$ cat config.mk
export PLATFORM = asap7
export DESIGN_NAME = lsu_mem_port
export DESIGN_NICKNAME = d
export VERILOG_FILES = /design/src/rtl/lsu_mem_port.sv
export SDC_FILE = /design/constraint.sdc
export NUM_CORES = 1
export LEC_CHECK = 0
export ABC_AREA = 1
export BUFFER_PORTS_ARGS = -buffer_cell BUFx2_ASAP7_75t_R
export CAP_MARGIN = 0
export CORE_MARGIN = 0.75
export CORE_UTILIZATION = 55
export CORNER = WC
export DETAILED_ROUTE_END_ITERATION = 7
export PLACE_DENSITY = 0.8
export SLEW_MARGIN = 30
export SYNTH_ARGS = -nofsm -noshare
export SYNTH_HDL_FRONTEND = slang
export SYNTH_SLANG_ARGS = --single-unit
$ cat constraint.sdc
# times in ps, capacitances in fF
create_clock -name i_clk -period 1271 [get_ports i_clk]
set_input_delay 63.55 -clock i_clk [delete_from_list [all_inputs] [get_ports i_clk]]
set_output_delay 63.55 -clock i_clk [all_outputs]
set_load 0.5 [all_outputs]
$ cat src/rtl/lsu_mem_port.sv
// rtl/lsu_mem_port.sv - byte-addressed load/store front end onto one word-addressed, byte-masked memory port
// Splits word-crossing accesses into two memory cycles and recombines/extends load data.
module lsu_mem_port #(
  parameter int MEM_AW = 9
) (
  input  logic              i_clk,
  input  logic              i_reset,
  input  logic              i_req_valid,
  output logic              o_req_ready,
  input  logic              i_req_we,
  input  logic [31:0]       i_req_addr,
  input  logic [1:0]        i_req_size,
  input  logic              i_req_unsigned,
  input  logic [31:0]       i_req_wdata,
  output logic              o_rsp_valid,
  output logic [31:0]       o_rsp_rdata,
  output logic              o_rsp_err,
  output logic [MEM_AW-1:0] o_mem_addr,
  output logic [31:0]       o_mem_wdata,
  output logic [3:0]        o_mem_bmask,
  output logic              o_mem_wren,
  input  logic [31:0]       i_mem_rdata
);

  typedef enum logic [1:0] {S_IDLE, S_ACC1, S_ACC2, S_RESP} state_t;

  state_t            state_q, state_d;
  logic              we_q, uns_q, err_q;
  logic [1:0]        size_q, offset_q;
  logic [MEM_AW-1:0] word_q;
  logic [63:0]       wdata_q;
  logic [7:0]        mask_q;
  logic [31:0]       lo_q, hi_q;

  logic              accept;
  logic [3:0]        req_mask4;
  logic [31:0]       req_dmask;
  logic [63:0]       req_wdata64;
  logic [7:0]        req_mask8;
  logic [31:0]       shifted;
  logic [31:0]       rsp_data;
  logic              unused_addr_bits;

  assign unused_addr_bits = ^i_req_addr[31:MEM_AW+2];
  assign accept = (state_q == S_IDLE) && i_req_valid;

  // Full-width lane images: low halves go out in ACC1, high halves in ACC2.
  always_comb begin
    req_mask4 = 4'b1111;
    req_dmask = 32'hFFFF_FFFF;
    case (i_req_size)
      2'b00:   begin req_mask4 = 4'b0001; req_dmask = 32'h0000_00FF; end
      2'b01:   begin req_mask4 = 4'b0011; req_dmask = 32'h0000_FFFF; end
      default: begin req_mask4 = 4'b1111; req_dmask = 32'hFFFF_FFFF; end
    endcase
    req_wdata64 = {32'b0, i_req_wdata & req_dmask} << {i_req_addr[1:0], 3'b000};
    req_mask8   = {4'b0, req_mask4} << i_req_addr[1:0];
  end

  always_ff @(posedge i_clk or posedge i_reset) begin
    if (i_reset) state_q <= S_IDLE;
    else         state_q <= state_d;
  end

  always_comb begin
    state_d = state_q;
    case (state_q)
      S_IDLE: if (i_req_valid) state_d = (i_req_size == 2'b11) ? S_RESP : S_ACC1;
      S_ACC1: state_d = (mask_q[7:4] != 4'b0) ? S_ACC2 : S_RESP;
      S_ACC2: state_d = S_RESP;
      default: state_d = S_IDLE;
    endcase
  end

  always_ff @(posedge i_clk or posedge i_reset) begin
    if (i_reset) begin
      we_q     <= 1'b0;
      uns_q    <= 1'b0;
      err_q    <= 1'b0;
      size_q   <= 2'b0;
      offset_q <= 2'b0;
      word_q   <= '0;
      wdata_q  <= 64'b0;
      mask_q   <= 8'b0;
      lo_q     <= 32'b0;
      hi_q     <= 32'b0;
    end else begin
      if (accept) begin
        we_q     <= i_req_we;
        uns_q    <= i_req_unsigned;
        err_q    <= (i_req_size == 2'b11);
        size_q   <= i_req_size;
        offset_q <= i_req_addr[1:0];
        word_q   <= i_req_addr[MEM_AW+1:2];
        wdata_q  <= req_wdata64;
        mask_q   <= req_mask8;
      end
      if (state_q == S_ACC1 && !we_q) lo_q <= i_mem_rdata;
      if (state_q == S_ACC2 && !we_q) hi_q <= i_mem_rdata;
    end
  end

  // Non-crossing loads leave hi_q stale; truncation to nbytes discards it.
  always_comb begin
    shifted  = 32'({hi_q, lo_q} >> {offset_q, 3'b000});
    rsp_data = 32'b0;
    case (size_q)
      2'b00:   rsp_data = uns_q ? {24'b0, shifted[7:0]}  : {{24{shifted[7]}},  shifted[7:0]};
      2'b01:   rsp_data = uns_q ? {16'b0, shifted[15:0]} : {{16{shifted[15]}}, shifted[15:0]};
      2'b10:   rsp_data = shifted;
      default: rsp_data = 32'b0;
    endcase
    if (we_q || err_q) rsp_data = 32'b0;
  end

  always_comb begin
    o_req_ready = 1'b0;
    o_rsp_valid = 1'b0;
    o_rsp_rdata = 32'b0;
    o_rsp_err   = 1'b0;
    o_mem_addr  = '0;
    o_mem_wdata = 32'b0;
    o_mem_bmask = 4'b0;
    o_mem_wren  = 1'b0;
    case (state_q)
      S_IDLE: o_req_ready = !i_reset;
      S_ACC1: begin
        o_mem_addr  = word_q;
        o_mem_wdata = wdata_q[31:0];
        o_mem_bmask = mask_q[3:0];
        o_mem_wren  = we_q;
      end
      S_ACC2: begin
        o_mem_addr  = word_q + 1'b1;
        o_mem_wdata = wdata_q[63:32];
        o_mem_bmask = mask_q[7:4];
        o_mem_wren  = we_q;
      end
      default: begin
        o_rsp_valid = 1'b1;
        o_rsp_rdata = rsp_data;
        o_rsp_err   = err_q;
      end
    endcase
  end

endmodule
# ---- After elaboration in Yosys (flattened, before gate mapping)
# Cells that the tools add are included.
dict set report op_classes {
  add_sub_neg 1
  eq_ne 7
  shifts 3
  mux 18
  bitwise 1
  reduce_logical 12
}
# cell n
set ops {}
lappend ops {{32-bit 2-to-1 mux} 4}
lappend ops {{32-bit case mux with 2 select lines} 2}
lappend ops {{32-bit case mux with 3 select lines} 1}
lappend ops {{32-bit by 5-bit << shifter with 64-bit output} 1}
lappend ops {{64-bit by 5-bit >> shifter with 32-bit output} 1}
lappend ops {{32-bit bitwise AND} 1}
lappend ops {{9-bit case mux with 2 select lines} 1}
lappend ops {{4-bit case mux with 2 select lines} 2}
lappend ops {{9-bit by 1-bit adder with 9-bit output (second input constant)} 1}
lappend ops {{4-bit by 2-bit << shifter with 8-bit output} 1}
lappend ops {{2-bit by 1-bit == test with 1-bit output (second input constant)} 3}
lappend ops {{2-bit == test (second input constant)} 3}
lappend ops {{2-bit zero test} 3}
lappend ops {{2-bit case mux with 3 select lines} 1}
lappend ops {{1-bit 2-to-1 mux} 5}
lappend ops {{2-bit 2-to-1 mux} 2}
lappend ops {{4-bit nonzero test} 1}
lappend ops {{1-bit logical AND} 3}
lappend ops {{3-bit OR reduction} 1}
lappend ops {{1-bit zero test} 2}
lappend ops {{2-bit inequality test (second input constant)} 1}
lappend ops {{2-bit OR reduction} 1}
lappend ops {{1-bit logical OR} 1}
dict set report word_totals {
  regBits 154
  input_bits 103
}

# ---- Depth between registers and ports, before layout
# Gate-level depths: netlist (run 1).
dict set report logic_depth {
  depth_word 5
  mapped_depth 8
}

# ---- Worst setup path after synthesis (run 1)
# No wires, ideal clock.
dict set report synth_path {
  kind {input -> output}
  startpoint {input i_reset}
  endpoint {output o_req_ready}
  t_arrival_ps 891.5
  required_ps 1207.4
  slack_ps 315.9
  stages 2
  path_buffers 0
  cell_sequence {INVx1 AND3x1}
}
dict set report synth_via {
  elab_chain_cells 2
}
# element line
set synth_rtl {}
lappend synth_rtl {{start: declaration} 7} ;# input logic i_reset,
lappend synth_rtl {{1-bit zero test} 126} ;# S_IDLE: o_req_ready = !i_reset;
lappend synth_rtl {{1-bit 2-to-1 mux} 125} ;# case (state_q)
lappend synth_rtl {{end: declaration} 9} ;# output logic o_req_ready,
# Every way passes these cells.

# ---- Final worst setup path (run 1)
dict set report layout_path {
  startpoint {register state_q[0]}
  endpoint {output o_rsp_rdata[29]}
}
dict set report layout_via {
  elab_chain_cells 3
  word_cells_on_any_way 5
}
# element line
set layout_rtl {}
lappend layout_rtl {{start: declaration} 27} ;# state_t state_q, state_d;
lappend layout_rtl {{start signal: assignment} 62} ;# else state_q <= state_d;
lappend layout_rtl {{2-bit by 1-bit == test with 1-bit output, or another cell as far along} 125}
lappend layout_rtl {{3-bit OR reduction (no line) (*)} --}
lappend layout_rtl {{32-bit 2-to-1 mux (*)} 125}
lappend layout_rtl {{end: declaration} 16} ;# output logic [31:0] o_rsp_rdata,
# Every way passes the cells marked *; elsewhere a longest branch is shown, timed or not.

==> impl_results.html, run 1 <==
<table>
<tr><th>Metric</th><th>Value</th></tr>
<tr><th colspan="2">Timing</th></tr>
<tr><td>Final total negative setup slack</td><td>0 ps</td></tr>
<tr><td>Worst setup skew after layout</td><td>8.421 ps</td></tr>
<tr><td>Setup violators final</td><td>0</td></tr>
<tr><td>Number of max-slew violations in the final report</td><td>0</td></tr>
<tr><td>Maximum clock frequency</td><td>1307 MHz</td></tr>
<tr><td>Final Cycle Share</td><td>0.6018</td></tr>
<tr><td>Unrepaired setup endpoints after global routing</td><td>false</td></tr>
<tr><td>Hold Fails Final Rpt</td><td>0</td></tr>
<tr><td>Measured slew at the worst slew-check pin</td><td>217.3 ps</td></tr>
<tr><td>Max_slew headroom</td><td>0.3211</td></tr>
<tr><td>Tmin final</td><td>764.9 ps</td></tr>
<tr><th colspan="2">Pwr</th></tr>
<tr><td>Worst ir drop on vdd</td><td>1.822 mV</td></tr>
<tr><td>Net switching fraction of the power</td><td>0.4306</td></tr>
<tr><td>Power share of the clock group</td><td>0.155</td></tr>
<tr><td>Switching Power</td><td>0.0002743 W</td></tr>
<tr><td>Pwr Density</td><td>3938 nW/um^2</td></tr>
<tr><td>Combinational share of power</td><td>0.512</td></tr>
<tr><td>Leakage power figure</td><td>1690 nW</td></tr>
<tr><td>Part of the total power dissipated in sequential elements</td><td>0.334</td></tr>
<tr><td>Power Internal</td><td>0.0003611 W</td></tr>
<tr><th colspan="2">Die</th></tr>
<tr><td>CORE AREA</td><td>231.1 um^2</td></tr>
<tr><td>Row Count</td><td>56</td></tr>
<tr><td>Effective utilization at floorplan</td><td>0.5569</td></tr>
<tr><td>Horizontal die dimension</td><td>16.80 um</td></tr>
<tr><td>Die footprint</td><td>282.1 um^2</td></tr>
<tr><td>Io pins</td><td>184</td></tr>
<tr><td>Vertical die dimension</td><td>16.80 um</td></tr>
<tr><th colspan="2">Placement</th></tr>
<tr><td>Total of buffers placed on input and output ports</td><td>162</td></tr>
<tr><td>RD Place Congestion</td><td>0.5741</td></tr>
<tr><td>Estimated wirelength of the detail-placed design</td><td>1949 um</td></tr>
<tr><td>Total cell area at the placement stage</td><td>144.1 um^2</td></tr>
<tr><th colspan="2">Clock tree</th></tr>
<tr><td>Post-cts resize count</td><td>0</td></tr>
<tr><td>Number of sinks handled by clock tree synthesis</td><td>137</td></tr>
<tr><td>Post-cts hold buffer count</td><td>112</td></tr>
<tr><td>Root buffer selected by CTS</td><td>BUFx4</td></tr>
<tr><td>Number of buffers between clock root and the deepest sink</td><td>2</td></tr>
<tr><td>CTS Buf Count</td><td>17</td></tr>
<tr><td>Clock insertion delay at the later pin of the skew report</td><td>126 ps</td></tr>
<tr><td>Clock-pin slew on the worst setup and hold paths</td><td>25 ps</td></tr>
<tr><td>Total number of H-tree levels</td><td>4</td></tr>
<tr><td>CTS tree</td><td>built</td></tr>
<tr><td>Post-CTS Setup Repair Bufs</td><td>0</td></tr>
<tr><th colspan="2">Cells and area</th></tr>
<tr><td>Cell area after layout</td><td>161.8 um^2</td></tr>
<tr><td>Fraction of final layout cells sized beyond drive strength 1</td><td>0.3536</td></tr>
<tr><td>Top library cells by usage in the layout, fill and taps aside</td><td>288 x BUFx2, 150 x NOR2x1, 137 x DFFASRHQNx1, 137 x TIEHIx1, 134 x AO21x1</td></tr>
<tr><td>Synth-to-layout area growth</td><td>25.72%</td></tr>
<tr><td>Most common cell after layout, fill and taps aside</td><td>BUFx2</td></tr>
<tr><td>Core utilization of the finished layout</td><td>0.7002</td></tr>
<tr><td>Number of antenna repair diodes</td><td>0</td></tr>
<tr><td>Nets</td><td>1405</td></tr>
<tr><th colspan="2">Synth</th></tr>
<tr><td>Netlist cell types</td><td>34</td></tr>
<tr><td>Total of flip-flops plus latches after synthesis</td><td>137</td></tr>
<tr><td>Post-Syn Area per Cell</td><td>0.1414 um^2</td></tr>
<tr><td>Number of synthesis warnings</td><td>1</td></tr>
<tr><td>Sequential share of the synthesized area</td><td>0.4036</td></tr>
<tr><td>Post-Synthesis Cells</td><td>910</td></tr>
<tr><td>Cell Area, Synth</td><td>128.7 um^2</td></tr>
<tr><th colspan="2">Critical path</th></tr>
<tr><td>Type of origin of the critical path</td><td>register</td></tr>
<tr><td>Worst-path cell with the longest stage delay</td><td>DFFASRHQNx1</td></tr>
<tr><td>Required time of the critical path</td><td>1207 ps</td></tr>
<tr><td>Largest incremental delay on the critical path</td><td>148 ps</td></tr>
<tr><td>Worst setup EP type</td><td>output port</td></tr>
<tr><td>Max Fanout on Critical Path</td><td>12</td></tr>
<tr><td>Cells traversed along the worst timing path</td><td>INVx1, NAND2x1, OR3x1, BUFx2, BUFx10, BUFx10, AOI21x1, BUFx2</td></tr>
<tr><td>Crit Path Category</td><td>register to output port</td></tr>
<tr><td>Arrival time of the worst setup path</td><td>701 ps</td></tr>
<tr><th colspan="2">Global route</th></tr>
<tr><td>Via count of the first global-routing pass</td><td>9212</td></tr>
<tr><td>Pin count of the biggest net entering global routing</td><td>79</td></tr>
<tr><td>Global-route wire length before repair</td><td>4594 um</td></tr>
<tr><td>Residual overflow from global routing</td><td>0</td></tr>
<tr><td>Combined global-route utilization of all metal layers</td><td>0.1260</td></tr>
<tr><th colspan="2">Worst hold path</th></tr>
<tr><td>Min-Delay Path Class</td><td>input port to register</td></tr>
<tr><th colspan="2">Route</th></tr>
<tr><td>Iteration-0 DRC count of the detailed router</td><td>270</td></tr>
<tr><td>Detailed-router iteration count before antenna repair</td><td>4</td></tr>
<tr><td>Detailed-routed wire length on M4</td><td>327 um</td></tr>
<tr><td>Final routed wire length divided by cell count</td><td>2.036 um</td></tr>
<tr><td>Number of DRC violations after detailed routing</td><td>0</td></tr>
<tr><td>Via density per instance</td><td>6.976</td></tr>
<tr><td>Total via count in the routed design</td><td>9955</td></tr>
<tr><td>Post-DRT Antenna Nets</td><td>0</td></tr>
<tr><td>Top Metal Used</td><td>M5</td></tr>
<tr><td>Wire length reported by the detailed router</td><td>2906 um</td></tr>
<tr><td>M3 wire len</td><td>1527 um</td></tr>
<tr><td>Post-route M2 wirelength</td><td>965 um</td></tr>
<tr><th colspan="2">Status</th></tr>
<tr><td>Status</td><td>completed</td></tr>
<tr><th colspan="2">Job</th></tr>
<tr><td>Max_cap viols</td><td>0</td></tr>
</table>
[layer usage]
layer,global-route usage,up-vias
M6,0,0
M4,0.03209,112
M2,0.2888,5415
M1,-,3716
M7,0,-
M3,0.2652,712
M5,0.02970,0
[power by group through the flow]
stage | registers [W] | logic, W | clock network [W]
floorplan | 0.000202 | 0.000279 | 0
global placement | 0.000213 | 0.000303 | 0
detailed placement | 0.000214 | 0.000306 | 0
CTS | 0.000212 | 0.000312 | 0.0000989
global route | 0.000216 | 0.000343 | 0.000103
finish | 0.000213 | 0.000326 | 0.0000985
[cells by family after synthesis]
kind of cell,Yosys count,share of synthesized area
AOI/OAI and AO/OA,343,0.2980
xor gates and xnor gates,4,0.004985
buffers and inverters,130,0.07852
DFF,137,0.4036
other,1,0.0003399
and+or+nand+nor,295,0.2146
[synth_stat cells]
cell           n  area share
OA22x2         1      0.0011
BUFx6f         3      0.0034
NOR2x1       150        0.10
BUFx4f         6      0.0054
AO32x1         1     0.00091
BUFx3         24       0.016
OA21x2        18       0.014
AO21x2         3      0.0024
AO21x1       134       0.091
INVx4          4      0.0027
NAND3x1        3      0.0037
NAND2x2       23       0.026
XNOR2x2        1      0.0012
NAND2x1       35       0.024
XOR2x2         3      0.0037
INVx2         12      0.0054
AOI211x1      16       0.022
AOI21x1       74       0.067
INVx1         42       0.014
AO22x1         1      0.0010
TIEHIx1        1     0.00034
OR2x2         14      0.0095
OAI21x1       41       0.037
NOR2x2         4      0.0045
DFFASRHQNx1  137        0.40
AND4x1         1     0.00079
OAI22x1       27       0.031
BUFx12f        6       0.012
AOI22x1       16       0.018
AND3x1        31       0.021
BUFx2         33       0.019
AO22x2        11       0.012
OR3x1          6      0.0041
AND2x2        28       0.019
[final cells by class]
cell class / instances / area (um^2)
fillers: 1106 / 69.28
multi-input cells: 642 / 66.60
flip-flops and latches: 137 / 51.93
repair buffers: 309 / 25.57
tie cells: 137 / 5.992
clock buffers: 17 / 3.368
well taps: 112 / 3.266
inverters: 58 / 2.960
clock inverters: 15 / 2.085
[per-stage QoR]
step / total power, W / instances / hold WS, ps / setup WS (ps)
3_5_place_dp: 0.0005196 / 1261 / 85.94 / 629.2
6_report: 0.0006372 / 1427 / 7.543 / 506.1
3_3_place_gp: 0.0005160 / 1259 / 85.11 / 632.5
2_1_floorplan: 0.0004810 / 1046 / 73.43 / 315.9
5_1_grt: 0.0006612 / 1427 / 2.434 / 470.0
4_1_cts: 0.0006229 / 1405 / 0.03013 / 492.0
[sequential cells by signal (all words and copies together) (netlist names)]
register	count
wdata_q	56
state_q	2
size_q	2
offset_q	2
we_q	1
word_q	9
err_q	1
mask_q	7
hi_q	24
lo_q	32
uns_q	1
[critical path, delay by kind of cell, from the launching register on]
family | cells | cell delay [ps]
buffers and inverters | 5 | 255
AND/OR/NAND/NOR | 2 | 147
flip-flops | 1 | 148
AO/OA/AOI/OAI | 1 | 17
[worst paths after layout]
path | start | endpoint | slack [ps] | depth (start not counted)
min in group asynchronous | i_reset | word_q[6] | 29 | 5
setup / recovery | state_q[0] | o_rsp_rdata[29] | 506 | 8
setup reg to reg | state_q[0] | wdata_q[28] | 745 | 6
hold / removal | i_req_valid | state_q[0] | 8 | 3
hold reg to reg | mask_q[3] | mask_q[3] | 86 | 1
max in group asynchronous | i_reset | wdata_q[45] | 1038 | 8
(Power assumes the default switching activity.)
==> run 2, diff against run 1 <==
--- a/config.mk
+++ b/config.mk
@@ -5,7 +5,7 @@
 export SDC_FILE = /design/constraint.sdc
 export NUM_CORES = 1
 export LEC_CHECK = 0
-export ABC_AREA = 1
+export ABC_AREA = 0
 export BUFFER_PORTS_ARGS = -buffer_cell BUFx2_ASAP7_75t_R
 export CAP_MARGIN = 0
 export CORE_MARGIN = 0.75
==> constraint.sdc (replaced) <==
# times in ps, capacitances in fF
create_clock -name i_clk -period 760 [get_ports i_clk]
set_input_delay 38 -clock i_clk [delete_from_list [all_inputs] [get_ports i_clk]]
set_output_delay 38 -clock i_clk [all_outputs]
set_load 0.5 [all_outputs]
==> run 2 against run 1 <==
  * First-iteration DRC count is 34% higher
  * Global-route usage is 1.0 points higher
  * Synthesized cell count is 3.4% lower
  * Wire length is 5.0% higher
==> impl_results.html, run 2 <==
<table>
<tr><th>Metric</th><th>Value</th></tr>
<tr><th colspan="2">Status</th></tr>
<tr><td>Status</td><td>completed (unchanged)</td></tr>
<tr><th colspan="2">Synth</th></tr>
<tr><td>Netlist cell types</td><td>31 (was 34)</td></tr>
<tr><td>Largest cells by area after synthesis</td><td>DFFASRHQNx1 43%, OA21x2 9.2%, NAND2x1 8.5%, OAI22x1 5.4%, OA211x2 5.4% (was DFFASRHQNx1 40%, NOR2x1 10%, AO21x1 9.1%, AOI21x1 6.7%, OAI21x1 3.7%)</td></tr>
<tr><td>Post-Synthesis Cells</td><td>879 (was 910)</td></tr>
<tr><td>Most frequent cells after synthesis</td><td>137 x DFFASRHQNx1, 118 x NAND2x1, 110 x OA21x2 (was 150 x NOR2x1, 137 x DFFASRHQNx1, 134 x AO21x1)</td></tr>
<tr><td>Cell type contributing the most total cell area after synthesis</td><td>DFFASRHQNx1 (unchanged)</td></tr>
<tr><td>Basic-gate share of the synthesized area counting and, or, nand and nor cells</td><td>0.1663 (was 0.2146)</td></tr>
<tr><td>Adder and majority gate portion of the synthesized area</td><td>0 (unchanged)</td></tr>
<tr><td>Area fraction in compound gates after synthesis</td><td>0.3196 (was 0.2980)</td></tr>
<tr><td>Most used standard cell by instance count after synthesis</td><td>DFFASRHQNx1 (was NOR2x1)</td></tr>
<tr><td>Cell Area, Synth</td><td>121.6 um^2 (was 128.7 um^2)</td></tr>
<tr><td>Sequential share of the synthesized area</td><td>0.4272 (was 0.4036)</td></tr>
<tr><td>Share of the synthesized netlist area taken by xor and xnor gates</td><td>0.007916 (was 0.004985)</td></tr>
<tr><td>Post-Syn Area per Cell</td><td>0.1383 um^2 (was 0.1414 um^2)</td></tr>
<tr><td>Number of synthesis warnings</td><td>1 (unchanged)</td></tr>
<tr><td>Post-synth ARST share</td><td>1.000 (unchanged)</td></tr>
<tr><td>Main combinational cell family by area after synthesis</td><td>compound AO/OA/AOI/OAI gates (unchanged)</td></tr>
<tr><td>Fraction of synthesized cell area taken by the top area cell type</td><td>0.4272 (was 0.4036)</td></tr>
<tr><td>Total of flip-flops plus latches after synthesis</td><td>137 (unchanged)</td></tr>
<tr><td>Main flop type after synthesis</td><td>DFFASRHQNx1 (unchanged)</td></tr>
<tr><th colspan="2">Clock tree</th></tr>
<tr><td>Total number of H-tree levels</td><td>4 (unchanged)</td></tr>
<tr><td>CTS Buf Count</td><td>17 (unchanged)</td></tr>
<tr><td>Root buffer selected by CTS</td><td>BUFx4 (unchanged)</td></tr>
<tr><td>Number of sinks handled by clock tree synthesis</td><td>137 (unchanged)</td></tr>
<tr><td>Clock-pin slew on the worst setup and hold paths</td><td>22 ps (was 25 ps)</td></tr>
<tr><td>Number of buffers between clock root and the deepest sink</td><td>2 (unchanged)</td></tr>
<tr><td>Clock insertion delay at the later pin of the skew report</td><td>123 ps (was 126 ps)</td></tr>
<tr><td>CTS tree</td><td>built (unchanged)</td></tr>
<tr><th colspan="2">Pwr</th></tr>
<tr><td>Worst ir drop on vdd</td><td>2.802 mV (was 1.822 mV)</td></tr>
<tr><td>Leakage power figure</td><td>1642 nW (was 1690 nW)</td></tr>
<tr><td>Pwr Density</td><td>6795 nW/um^2 (was 3938 nW/um^2)</td></tr>
<tr><th colspan="2">Timing</th></tr>
<tr><td>Setup violators final</td><td>0 (unchanged)</td></tr>
<tr><td>Hold Fails Final Rpt</td><td>0 (unchanged)</td></tr>
<tr><td>Unrepaired setup endpoints after global routing</td><td>false (unchanged)</td></tr>
<tr><td>Final Cycle Share</td><td>0.8689</td></tr>
<tr><td>Worst setup skew after layout</td><td>7.271 ps (was 8.421 ps)</td></tr>
<tr><td>Number of max-slew violations in the final report</td><td>0 (unchanged)</td></tr>
<tr><td>Final worst-path setup slack</td><td>99.61 ps (was 506.1 ps)</td></tr>
<tr><td>Max_slew headroom</td><td>0.3745 (was 0.3211)</td></tr>
<tr><td>Tmin final</td><td>660.4 ps</td></tr>
<tr><td>Maximum clock frequency</td><td>1514 MHz</td></tr>
<tr><td>Measured slew at the worst slew-check pin</td><td>200.1 ps (was 217.3 ps)</td></tr>
<tr><td>Final total negative setup slack</td><td>0 ps (unchanged)</td></tr>
<tr><th colspan="2">Global route</th></tr>
<tr><td>Via count of the first global-routing pass</td><td>9452 (was 9212)</td></tr>
<tr><td>Pin count of the biggest net entering global routing</td><td>74 (was 79)</td></tr>
<tr><td>Global-route wire length before repair</td><td>4667 um (was 4594 um)</td></tr>
<tr><td>Residual overflow from global routing</td><td>0 (unchanged)</td></tr>
<tr><td>Combined global-route utilization of all metal layers</td><td>0.1365 (was 0.1260)</td></tr>
<tr><th colspan="2">Critical path</th></tr>
<tr><td>Type of origin of the critical path</td><td>register (unchanged)</td></tr>
<tr><td>Crit Path Category</td><td>register to output port (unchanged)</td></tr>
<tr><td>Arrival time of the worst setup path</td><td>622 ps (was 701 ps)</td></tr>
<tr><td>Required time of the critical path</td><td>722 ps (was 1207 ps)</td></tr>
<tr><td>Max Fanout on Critical Path</td><td>18 (was 12)</td></tr>
<tr><td>Worst-path cell with the longest stage delay</td><td>DFFASRHQNx1 (unchanged)</td></tr>
<tr><td>Cells traversed along the worst timing path</td><td>NOR2x2, AND4x2, AND3x1, AO21x2, BUFx2 (was INVx1, NAND2x1, OR3x1, BUFx2, BUFx10, BUFx10, AOI21x1, BUFx2)</td></tr>
<tr><td>Largest incremental delay on the critical path</td><td>154 ps (was 148 ps)</td></tr>
<tr><td>Worst setup EP type</td><td>output port (unchanged)</td></tr>
<tr><th colspan="2">Route</th></tr>
<tr><td>Final routed wire length divided by cell count</td><td>2.101 um (was 2.036 um)</td></tr>
<tr><td>Via density per instance</td><td>7.187 (was 6.976)</td></tr>
<tr><td>Detailed-router iteration count before antenna repair</td><td>4 (unchanged)</td></tr>
<tr><td>Wire length reported by the detailed router</td><td>3050 um (was 2906 um)</td></tr>
<tr><td>Total via count in the routed design</td><td>10436 (was 9955)</td></tr>
<tr><td>Post-DRT Antenna Nets</td><td>0 (unchanged)</td></tr>
<tr><td>Iteration-0 DRC count of the detailed router</td><td>362 (was 270)</td></tr>
<tr><td>Number of DRC violations after detailed routing</td><td>0 (unchanged)</td></tr>
<tr><th colspan="2">Placement</th></tr>
<tr><td>Estimated wirelength of the detail-placed design</td><td>2030 um (was 1949 um)</td></tr>
<tr><td>RD Place Congestion</td><td>0.5713 (was 0.5741)</td></tr>
<tr><td>Minimum setup slack after placement</td><td>212.2 ps (was 629.2 ps)</td></tr>
<tr><td>Total of buffers placed on input and output ports</td><td>162 (unchanged)</td></tr>
<tr><th colspan="2">Cells and area</th></tr>
<tr><td>Nets</td><td>1434 (was 1405)</td></tr>
<tr><td>Top library cells by usage in the layout, fill and taps aside</td><td>353 x BUFx2, 137 x DFFASRHQNx1, 137 x TIEHIx1 (was 288 x BUFx2, 150 x NOR2x1, 137 x DFFASRHQNx1, 137 x TIEHIx1, 134 x AO21x1)</td></tr>
<tr><td>Total area of multi-input combinational cells</td><td>60.04 um^2 (was 66.60 um^2)</td></tr>
<tr><td>Number of flip-flops under the largest register name</td><td>56 (unchanged)</td></tr>
<tr><td>Flip-flop and latch area</td><td>51.93 um^2 (unchanged)</td></tr>
<tr><td>Register with the most flip-flops</td><td>wdata_q (unchanged)</td></tr>
<tr><td>Largest registers in the final layout</td><td>wdata_q x56, lo_q x32, hi_q x24 (unchanged)</td></tr>
<tr><td>Synth-to-layout area growth</td><td>30.33% (was 25.72%)</td></tr>
<tr><td>Fraction of final layout cells sized beyond drive strength 1</td><td>0.4717 (was 0.3536)</td></tr>
<tr><td>Fill count</td><td>1073 (was 1106)</td></tr>
<tr><td>Number of antenna repair diodes</td><td>0 (unchanged)</td></tr>
<tr><td>Most common cell after layout, fill and taps aside</td><td>BUFx2 (unchanged)</td></tr>
<tr><th colspan="2">Die</th></tr>
<tr><td>Effective utilization at floorplan</td><td>0.5615 (was 0.5569)</td></tr>
<tr><td>Horizontal die dimension</td><td>16.37 um (was 16.80 um)</td></tr>
<tr><td>Die footprint</td><td>267.9 um^2 (was 282.1 um^2)</td></tr>
<tr><td>CORE AREA</td><td>216.5 um^2 (was 231.1 um^2)</td></tr>
<tr><td>Vertical die dimension</td><td>16.37 um (was 16.80 um)</td></tr>
<tr><td>Row Count</td><td>54 (was 56)</td></tr>
<tr><td>Io pins</td><td>184 (unchanged)</td></tr>
<tr><th colspan="2">Worst hold path</th></tr>
<tr><td>Min-Delay Path Class</td><td>input port to register (unchanged)</td></tr>
<tr><th colspan="2">Job</th></tr>
<tr><td>Max_cap viols</td><td>0 (unchanged)</td></tr>
</table>
run 2: kinds of logic (layout without fill, tap and decap cells):
family          count (synthesis)  count (layout)
other cells                     1             137
compound gates                344             344
flops                         137             137
xor+xnor                        6               6
buf+inv                       162             491
simple gates                  229             229
run 2: critical path, delay by kind of cell (launching register included):
family	cells	cell delay [ps]
AOI/OAI and AO/OA	1	57
buffers and inverters	1	28
DFF	1	154
and+or+nand+nor	3	253
run 2: area by class of cell:
class                      count  share of cell area
multi-input combinational    579              0.3789
sequential                   137              0.3278
timing repair buffer         368              0.1769
tie                          137             0.03782
clock buffer                  24             0.02889
inverter                      91             0.02549
tap                          108             0.01988
clock inverter                 8            0.004325
run 2: through the flow:
step | instances | hold slack (ps) | power (W) | util | cell area, um^2
5_1_grt | 1452 | -0.03580 | 0.001111 | 0.7318 | 158.4
6_report | 1452 | 4.573 | 0.001077 | 0.7318 | 158.4
2_1_floorplan | 1015 | 47.39 | 0.0007838 | - | 127.5
3_5_place_dp | 1232 | 70.90 | 0.0008669 | 0.6424 | 139.1
3_3_place_gp | 1227 | 78.38 | 0.0008572 | 0.6384 | 138.2
4_1_cts | 1426 | 0.07964 | 0.001063 | 0.7213 | 156.2
run 2: routing by layer:
| metal | vias up | track usage | wire length (um) |
|---|---|---|---|
| M7 | - | 0 | 0 |
| M6 | 0 | 0 | 0 |
| M5 | 0 | 0.03079 | 82 |
| M4 | 119 | 0.03246 | 401 |
| M3 | 856 | 0.2980 | 1626 |
| M2 | 5646 | 0.3036 | 939 |
| M1 | 3815 | - | - |
run 2: final timing paths:
check / endpoint / from / cells after the start / slack [ps]
worst max-delay path: o_rsp_rdata[24] / state_q[1] / 5 / 100
min in group asynchronous: hi_q[18] / i_reset / 5 / 10
worst min-delay path: wdata_q[7] / i_req_wdata[7] / 4 / 5
worst min register to register: wdata_q[31] / wdata_q[31] / 1 / 87
worst max register to register: word_q[4] / state_q[1] / 5 / 193
max in group asynchronous: state_q[0] / i_reset / 6 / 601
run 2: timing repair:
item / CTS / global route
endpoints found under the hold margin: 183 / 30
hold buffers: 162 / 24
gates resized for setup: 0 / 0
setup buffers: 0 / 0
run 2: power by group:
| part | switching, W | internal (W) |
|---|---|---|
| clock network | 0.0000694 | 0.000101 |
| registers | 0.0000864 | 0.000285 |
| logic | 0.000237 | 0.000296 |
==> run 3, diff against run 2 <==
--- a/config.mk
+++ b/config.mk
@@ -5,14 +5,14 @@
 export SDC_FILE = /design/constraint.sdc
 export NUM_CORES = 1
 export LEC_CHECK = 0
-export ABC_AREA = 0
+export ABC_AREA = 1
 export BUFFER_PORTS_ARGS = -buffer_cell BUFx2_ASAP7_75t_R
 export CAP_MARGIN = 0
 export CORE_MARGIN = 0.75
-export CORE_UTILIZATION = 55
+export CORE_UTILIZATION = 57
 export CORNER = WC
 export DETAILED_ROUTE_END_ITERATION = 7
-export PLACE_DENSITY = 0.8
+export PLACE_DENSITY = 0.82
 export SLEW_MARGIN = 30
 export SYNTH_ARGS = -nofsm -noshare
 export SYNTH_HDL_FRONTEND = slang
==> run 3 against run 2 <==
  * Sequential cell count stayed put
  * Via count shrank 0.93%
  * Sequential share of layout area is 1.4 points lower
  * First-iteration DRC count down 52%
  * Total power up 1.8%
  * Count of clock-buffer cells in the layout shrank 3
  * Global-route usage is essentially flat
  * Worst hold slack worse by 2.0 ps
  * Final cell count grew 2.9%
  * Non-clock buffer count rose by 10
  * Worst setup slack lost 3.9 ps
  * Clock power is essentially flat
==> impl_results.html, run 3 (same netlist as run 1, synthesis figures left out) <==
<table>
<tr><th>Metric</th><th>Value</th></tr>
<tr><th colspan="2">Global route</th></tr>
<tr><td>Via count of the first global-routing pass</td><td>9501 (was 9452)</td></tr>
<tr><td>Global-route wire length before repair</td><td>4700 um (was 4667 um)</td></tr>
<tr><td>Combined global-route utilization of all metal layers</td><td>0.1362 (was 0.1365)</td></tr>
<tr><td>Residual overflow from global routing</td><td>0 (unchanged)</td></tr>
<tr><td>Pin count of the biggest net entering global routing</td><td>65 (was 74)</td></tr>
<tr><th colspan="2">Timing</th></tr>
<tr><td>Final Cycle Share</td><td>0.8741 (was 0.8689)</td></tr>
<tr><td>Number of max-slew violations in the final report</td><td>0 (unchanged)</td></tr>
<tr><td>Final total negative setup slack</td><td>0 ps (unchanged)</td></tr>
<tr><td>Tmin final</td><td>664.3 ps (was 660.4 ps)</td></tr>
<tr><td>Setup violators final</td><td>0 (unchanged)</td></tr>
<tr><td>Hold Fails Final Rpt</td><td>0 (unchanged)</td></tr>
<tr><td>Worst setup skew after layout</td><td>7.417 ps (was 7.271 ps)</td></tr>
<tr><td>Unrepaired setup endpoints after global routing</td><td>false (unchanged)</td></tr>
<tr><td>Maximum clock frequency</td><td>1505 MHz (was 1514 MHz)</td></tr>
<tr><td>Max_slew headroom</td><td>0.3534 (was 0.3745)</td></tr>
<tr><td>Measured slew at the worst slew-check pin</td><td>206.9 ps (was 200.1 ps)</td></tr>
<tr><th colspan="2">Job</th></tr>
<tr><td>Max_cap viols</td><td>0 (unchanged)</td></tr>
<tr><th colspan="2">Clock tree</th></tr>
<tr><td>CTS Buf Count</td><td>17 (unchanged)</td></tr>
<tr><td>Total number of H-tree levels</td><td>4 (unchanged)</td></tr>
<tr><td>Number of sinks handled by clock tree synthesis</td><td>137 (unchanged)</td></tr>
<tr><td>Number of buffers between clock root and the deepest sink</td><td>2 (unchanged)</td></tr>
<tr><td>Post-cts resize count</td><td>0 (unchanged)</td></tr>
<tr><td>Clock insertion delay at the later pin of the skew report</td><td>124 ps (was 123 ps)</td></tr>
<tr><td>Clock-pin slew on the worst setup and hold paths</td><td>23 ps (was 22 ps)</td></tr>
<tr><td>Root buffer selected by CTS</td><td>BUFx4 (unchanged)</td></tr>
<tr><td>CTS tree</td><td>built (unchanged)</td></tr>
<tr><th colspan="2">Die</th></tr>
<tr><td>Die footprint</td><td>273.1 um^2 (was 267.9 um^2)</td></tr>
<tr><td>CORE AREA</td><td>222.9 um^2 (was 216.5 um^2)</td></tr>
<tr><td>Row Count</td><td>55 (was 54)</td></tr>
<tr><td>Effective utilization at floorplan</td><td>0.5772 (was 0.5615)</td></tr>
<tr><td>Vertical die dimension</td><td>16.53 um (was 16.37 um)</td></tr>
<tr><td>Horizontal die dimension</td><td>16.53 um (was 16.37 um)</td></tr>
<tr><td>Io pins</td><td>184 (unchanged)</td></tr>
<tr><th colspan="2">Route</th></tr>
<tr><td>Number of DRC violations after detailed routing</td><td>0 (unchanged)</td></tr>
<tr><td>M3 wire len</td><td>1556 um (was 1626 um)</td></tr>
<tr><td>Final routed wire length divided by cell count</td><td>2.055 um (was 2.101 um)</td></tr>
<tr><td>Post-DRT Antenna Nets</td><td>0 (unchanged)</td></tr>
<tr><td>Top Metal Used</td><td>M5 (unchanged)</td></tr>
<tr><td>Iteration-0 DRC count of the detailed router</td><td>175 (was 362)</td></tr>
<tr><td>Detailed-router iteration count before antenna repair</td><td>4 (unchanged)</td></tr>
<tr><td>Post-route M2 wirelength</td><td>1034 um (was 939 um)</td></tr>
<tr><td>Detailed-routed wire length on M4</td><td>399 um (was 401 um)</td></tr>
<tr><td>Total via count in the routed design</td><td>10339 (was 10436)</td></tr>
<tr><td>Via density per instance</td><td>6.920 (was 7.187)</td></tr>
<tr><td>Wire length reported by the detailed router</td><td>3070 um (was 3050 um)</td></tr>
<tr><th colspan="2">Critical path</th></tr>
<tr><td>Worst setup EP type</td><td>output port (unchanged)</td></tr>
<tr><td>Arrival time of the worst setup path</td><td>626 ps (was 622 ps)</td></tr>
<tr><td>Worst setup path startpoint</td><td>offset_q[0] (was state_q[1])</td></tr>
<tr><td>Cells traversed along the worst timing path</td><td>BUFx3, NOR2x1, OAI21x1, AOI21x1, NOR2x2, AOI21x1, BUFx2 (was NOR2x2, AND4x2, AND3x1, AO21x2, BUFx2)</td></tr>
<tr><td>R2R setup slack</td><td>204 ps (was 193 ps)</td></tr>
<tr><td>Type of origin of the critical path</td><td>register (unchanged)</td></tr>
<tr><td>Crit-path most repeated cell</td><td>AOI21x1</td></tr>
<tr><td>Path depth of the worst reg2reg path</td><td>7 (was 5)</td></tr>
<tr><td>Worst-path cell with the longest stage delay</td><td>BUFx3 (was DFFASRHQNx1)</td></tr>
<tr><td>Max Fanout on Critical Path</td><td>49 (was 18)</td></tr>
<tr><td>RR Startpoint</td><td>state_q[0] (was state_q[1])</td></tr>
<tr><td>Largest incremental delay on the critical path</td><td>111 ps (was 154 ps)</td></tr>
<tr><td>Reg2reg end</td><td>wdata_q[17] (was word_q[4])</td></tr>
<tr><td>Crit Path Category</td><td>register to output port (unchanged)</td></tr>
<tr><td>Logic depth of the worst setup path including buffers</td><td>7 (was 5)</td></tr>
<tr><td>Kind of cell adding the most delay to the critical path</td><td>buffers and inverters (was simple AND/OR/NAND/NOR gates)</td></tr>
<tr><td>Critical path buffer and inverter count</td><td>2 (was 1)</td></tr>
<tr><td>Required time of the critical path</td><td>722 ps (about the same)</td></tr>
<tr><th colspan="2">Pwr</th></tr>
<tr><td>Pwr Density</td><td>6634 nW/um^2 (was 6795 nW/um^2)</td></tr>
<tr><td>Post-route total power</td><td>0.001096 W (was 0.001077 W)</td></tr>
<tr><td>Leakage power figure</td><td>1712 nW (was 1642 nW)</td></tr>
<tr><td>Worst ir drop on vdd</td><td>3.145 mV (was 2.802 mV)</td></tr>
<tr><th colspan="2">Cells and area</th></tr>
<tr><td>Flip-flop and latch area</td><td>51.93 um^2 (unchanged)</td></tr>
<tr><td>Nets</td><td>1474 (was 1434)</td></tr>
<tr><td>Register with the most flip-flops</td><td>wdata_q (unchanged)</td></tr>
<tr><td>Number of antenna repair diodes</td><td>0 (unchanged)</td></tr>
<tr><td>Most common cell after layout, fill and taps aside</td><td>BUFx2 (unchanged)</td></tr>
<tr><td>Total area of multi-input combinational cells</td><td>66.60 um^2 (was 60.04 um^2)</td></tr>
<tr><td>Cell area after layout</td><td>165.3 um^2 (was 158.4 um^2)</td></tr>
<tr><td>Fill count</td><td>1042 (was 1073)</td></tr>
<tr><td>Top library cells by usage in the layout, fill and taps aside</td><td>363 x BUFx2, 150 x NOR2x1, 137 x DFFASRHQNx1, 137 x TIEHIx1, 134 x AO21x1 (was 353 x BUFx2, 137 x DFFASRHQNx1, 137 x TIEHIx1)</td></tr>
<tr><td>Number of flip-flops under the largest register name</td><td>56 (unchanged)</td></tr>
<tr><td>Fraction of final layout cells sized beyond drive strength 1</td><td>0.3858 (was 0.4717)</td></tr>
<tr><td>Synth-to-layout area growth</td><td>28.43% (was 30.33%)</td></tr>
<tr><td>Largest registers in the final layout</td><td>wdata_q x56, lo_q x32, hi_q x24 (unchanged)</td></tr>
<tr><th colspan="2">Worst hold path</th></tr>
<tr><td>Worst Min Path Start</td><td>i_req_wdata[15] (was i_req_wdata[7])</td></tr>
<tr><td>Min-Delay Path Class</td><td>input port to register (unchanged)</td></tr>
<tr><td>Hold-critical path depth</td><td>5 (was 4)</td></tr>
<tr><td>Worst Hold Path EP</td><td>wdata_q[15] (was wdata_q[7])</td></tr>
<tr><th colspan="2">Placement</th></tr>
<tr><td>Total of buffers placed on input and output ports</td><td>162 (unchanged)</td></tr>
<tr><td>Total cell area at the placement stage</td><td>144.1 um^2 (was 139.1 um^2)</td></tr>
<tr><td>Estimated wirelength of the detail-placed design</td><td>1997 um (was 2030 um)</td></tr>
<tr><td>RD Place Congestion</td><td>0.5803 (was 0.5713)</td></tr>
<tr><th colspan="2">Status</th></tr>
<tr><td>Status</td><td>completed (unchanged)</td></tr>
</table>
==> run 3: cell types whose count changed in the layout (fill, tap and decap cells not counted), sizes merged, moves of 10 or more <==
cell | before | now
NOR2 | 36 | 154
OA21 | 110 | 18
AOI21 | 8 | 74
AO21 | 72 | 137
NAND2 | 118 | 58
OA211 | 56 | 0
INV | 99 | 68
OAI21 | 11 | 41
OAI22 | 45 | 27
AOI211 | 0 | 16
AOI22 | 0 | 16
AND3 | 19 | 31
OR2 | 4 | 14
==> run 3: power breakdown <==
group | switching, W | internal (W)
combinational | 0.000305 | 0.000269
clock | 0.0000726 | 0.0000952
sequential | 0.0000833 | 0.000269
==> run 3: timing repair <==
item	in CTS	in global routing
setup endpoints to repair	0	0
hold buffers	181	17
setup buffers	0	0
endpoints found under the hold margin	182	28
==> run 3: through the flow <==
step	std cells	setup WS, ps	utilization	hold slack, ps
floorplan	1046	246.2	-	47.88
global placement	1256	231.4	0.6434	74.16
detailed placement	1258	229.4	0.6465	75.04
CTS	1471	95.84	0.7299	0.09394
global route	1494	72.12	0.7413	-0.1306
finish	1494	95.71	0.7413	2.546
==> run 3: cell type report <==
cell class                 count  area share
clock buffer                  21     0.02514
clock inverter                11    0.007499
inverter                      58     0.01826
multi-input combinational    642      0.4030
sequential                   137      0.3142
tap                          110     0.01941
tie                          137     0.03626
timing repair buffer         378      0.1762
==> run 3: worst max-delay path by stage <==
stage                       to  slack [ps]
3_5_place_dp   o_rsp_rdata[30]         229
4_1_cts        o_rsp_rdata[30]          96
2_1_floorplan      o_req_ready         246
6_report       o_rsp_rdata[26]          96
3_3_place_gp   o_rsp_rdata[26]         231
5_1_grt        o_rsp_rdata[26]          72
==> run 3: tightest hold or removal path, delay by kind of cell <==
kind            cells  cell delay (ps)
compound gates      3               80
buf+inv             2               33
==> run 3: layer usage <==
metal | GRT usage | vias up
M7 | 0 | -
M6 | 0 | 0
M5 | 0.02687 | 0
M4 | 0.04354 | 111
M3 | 0.2796 | 792
M2 | 0.3172 | 5582
M1 | - | 3854
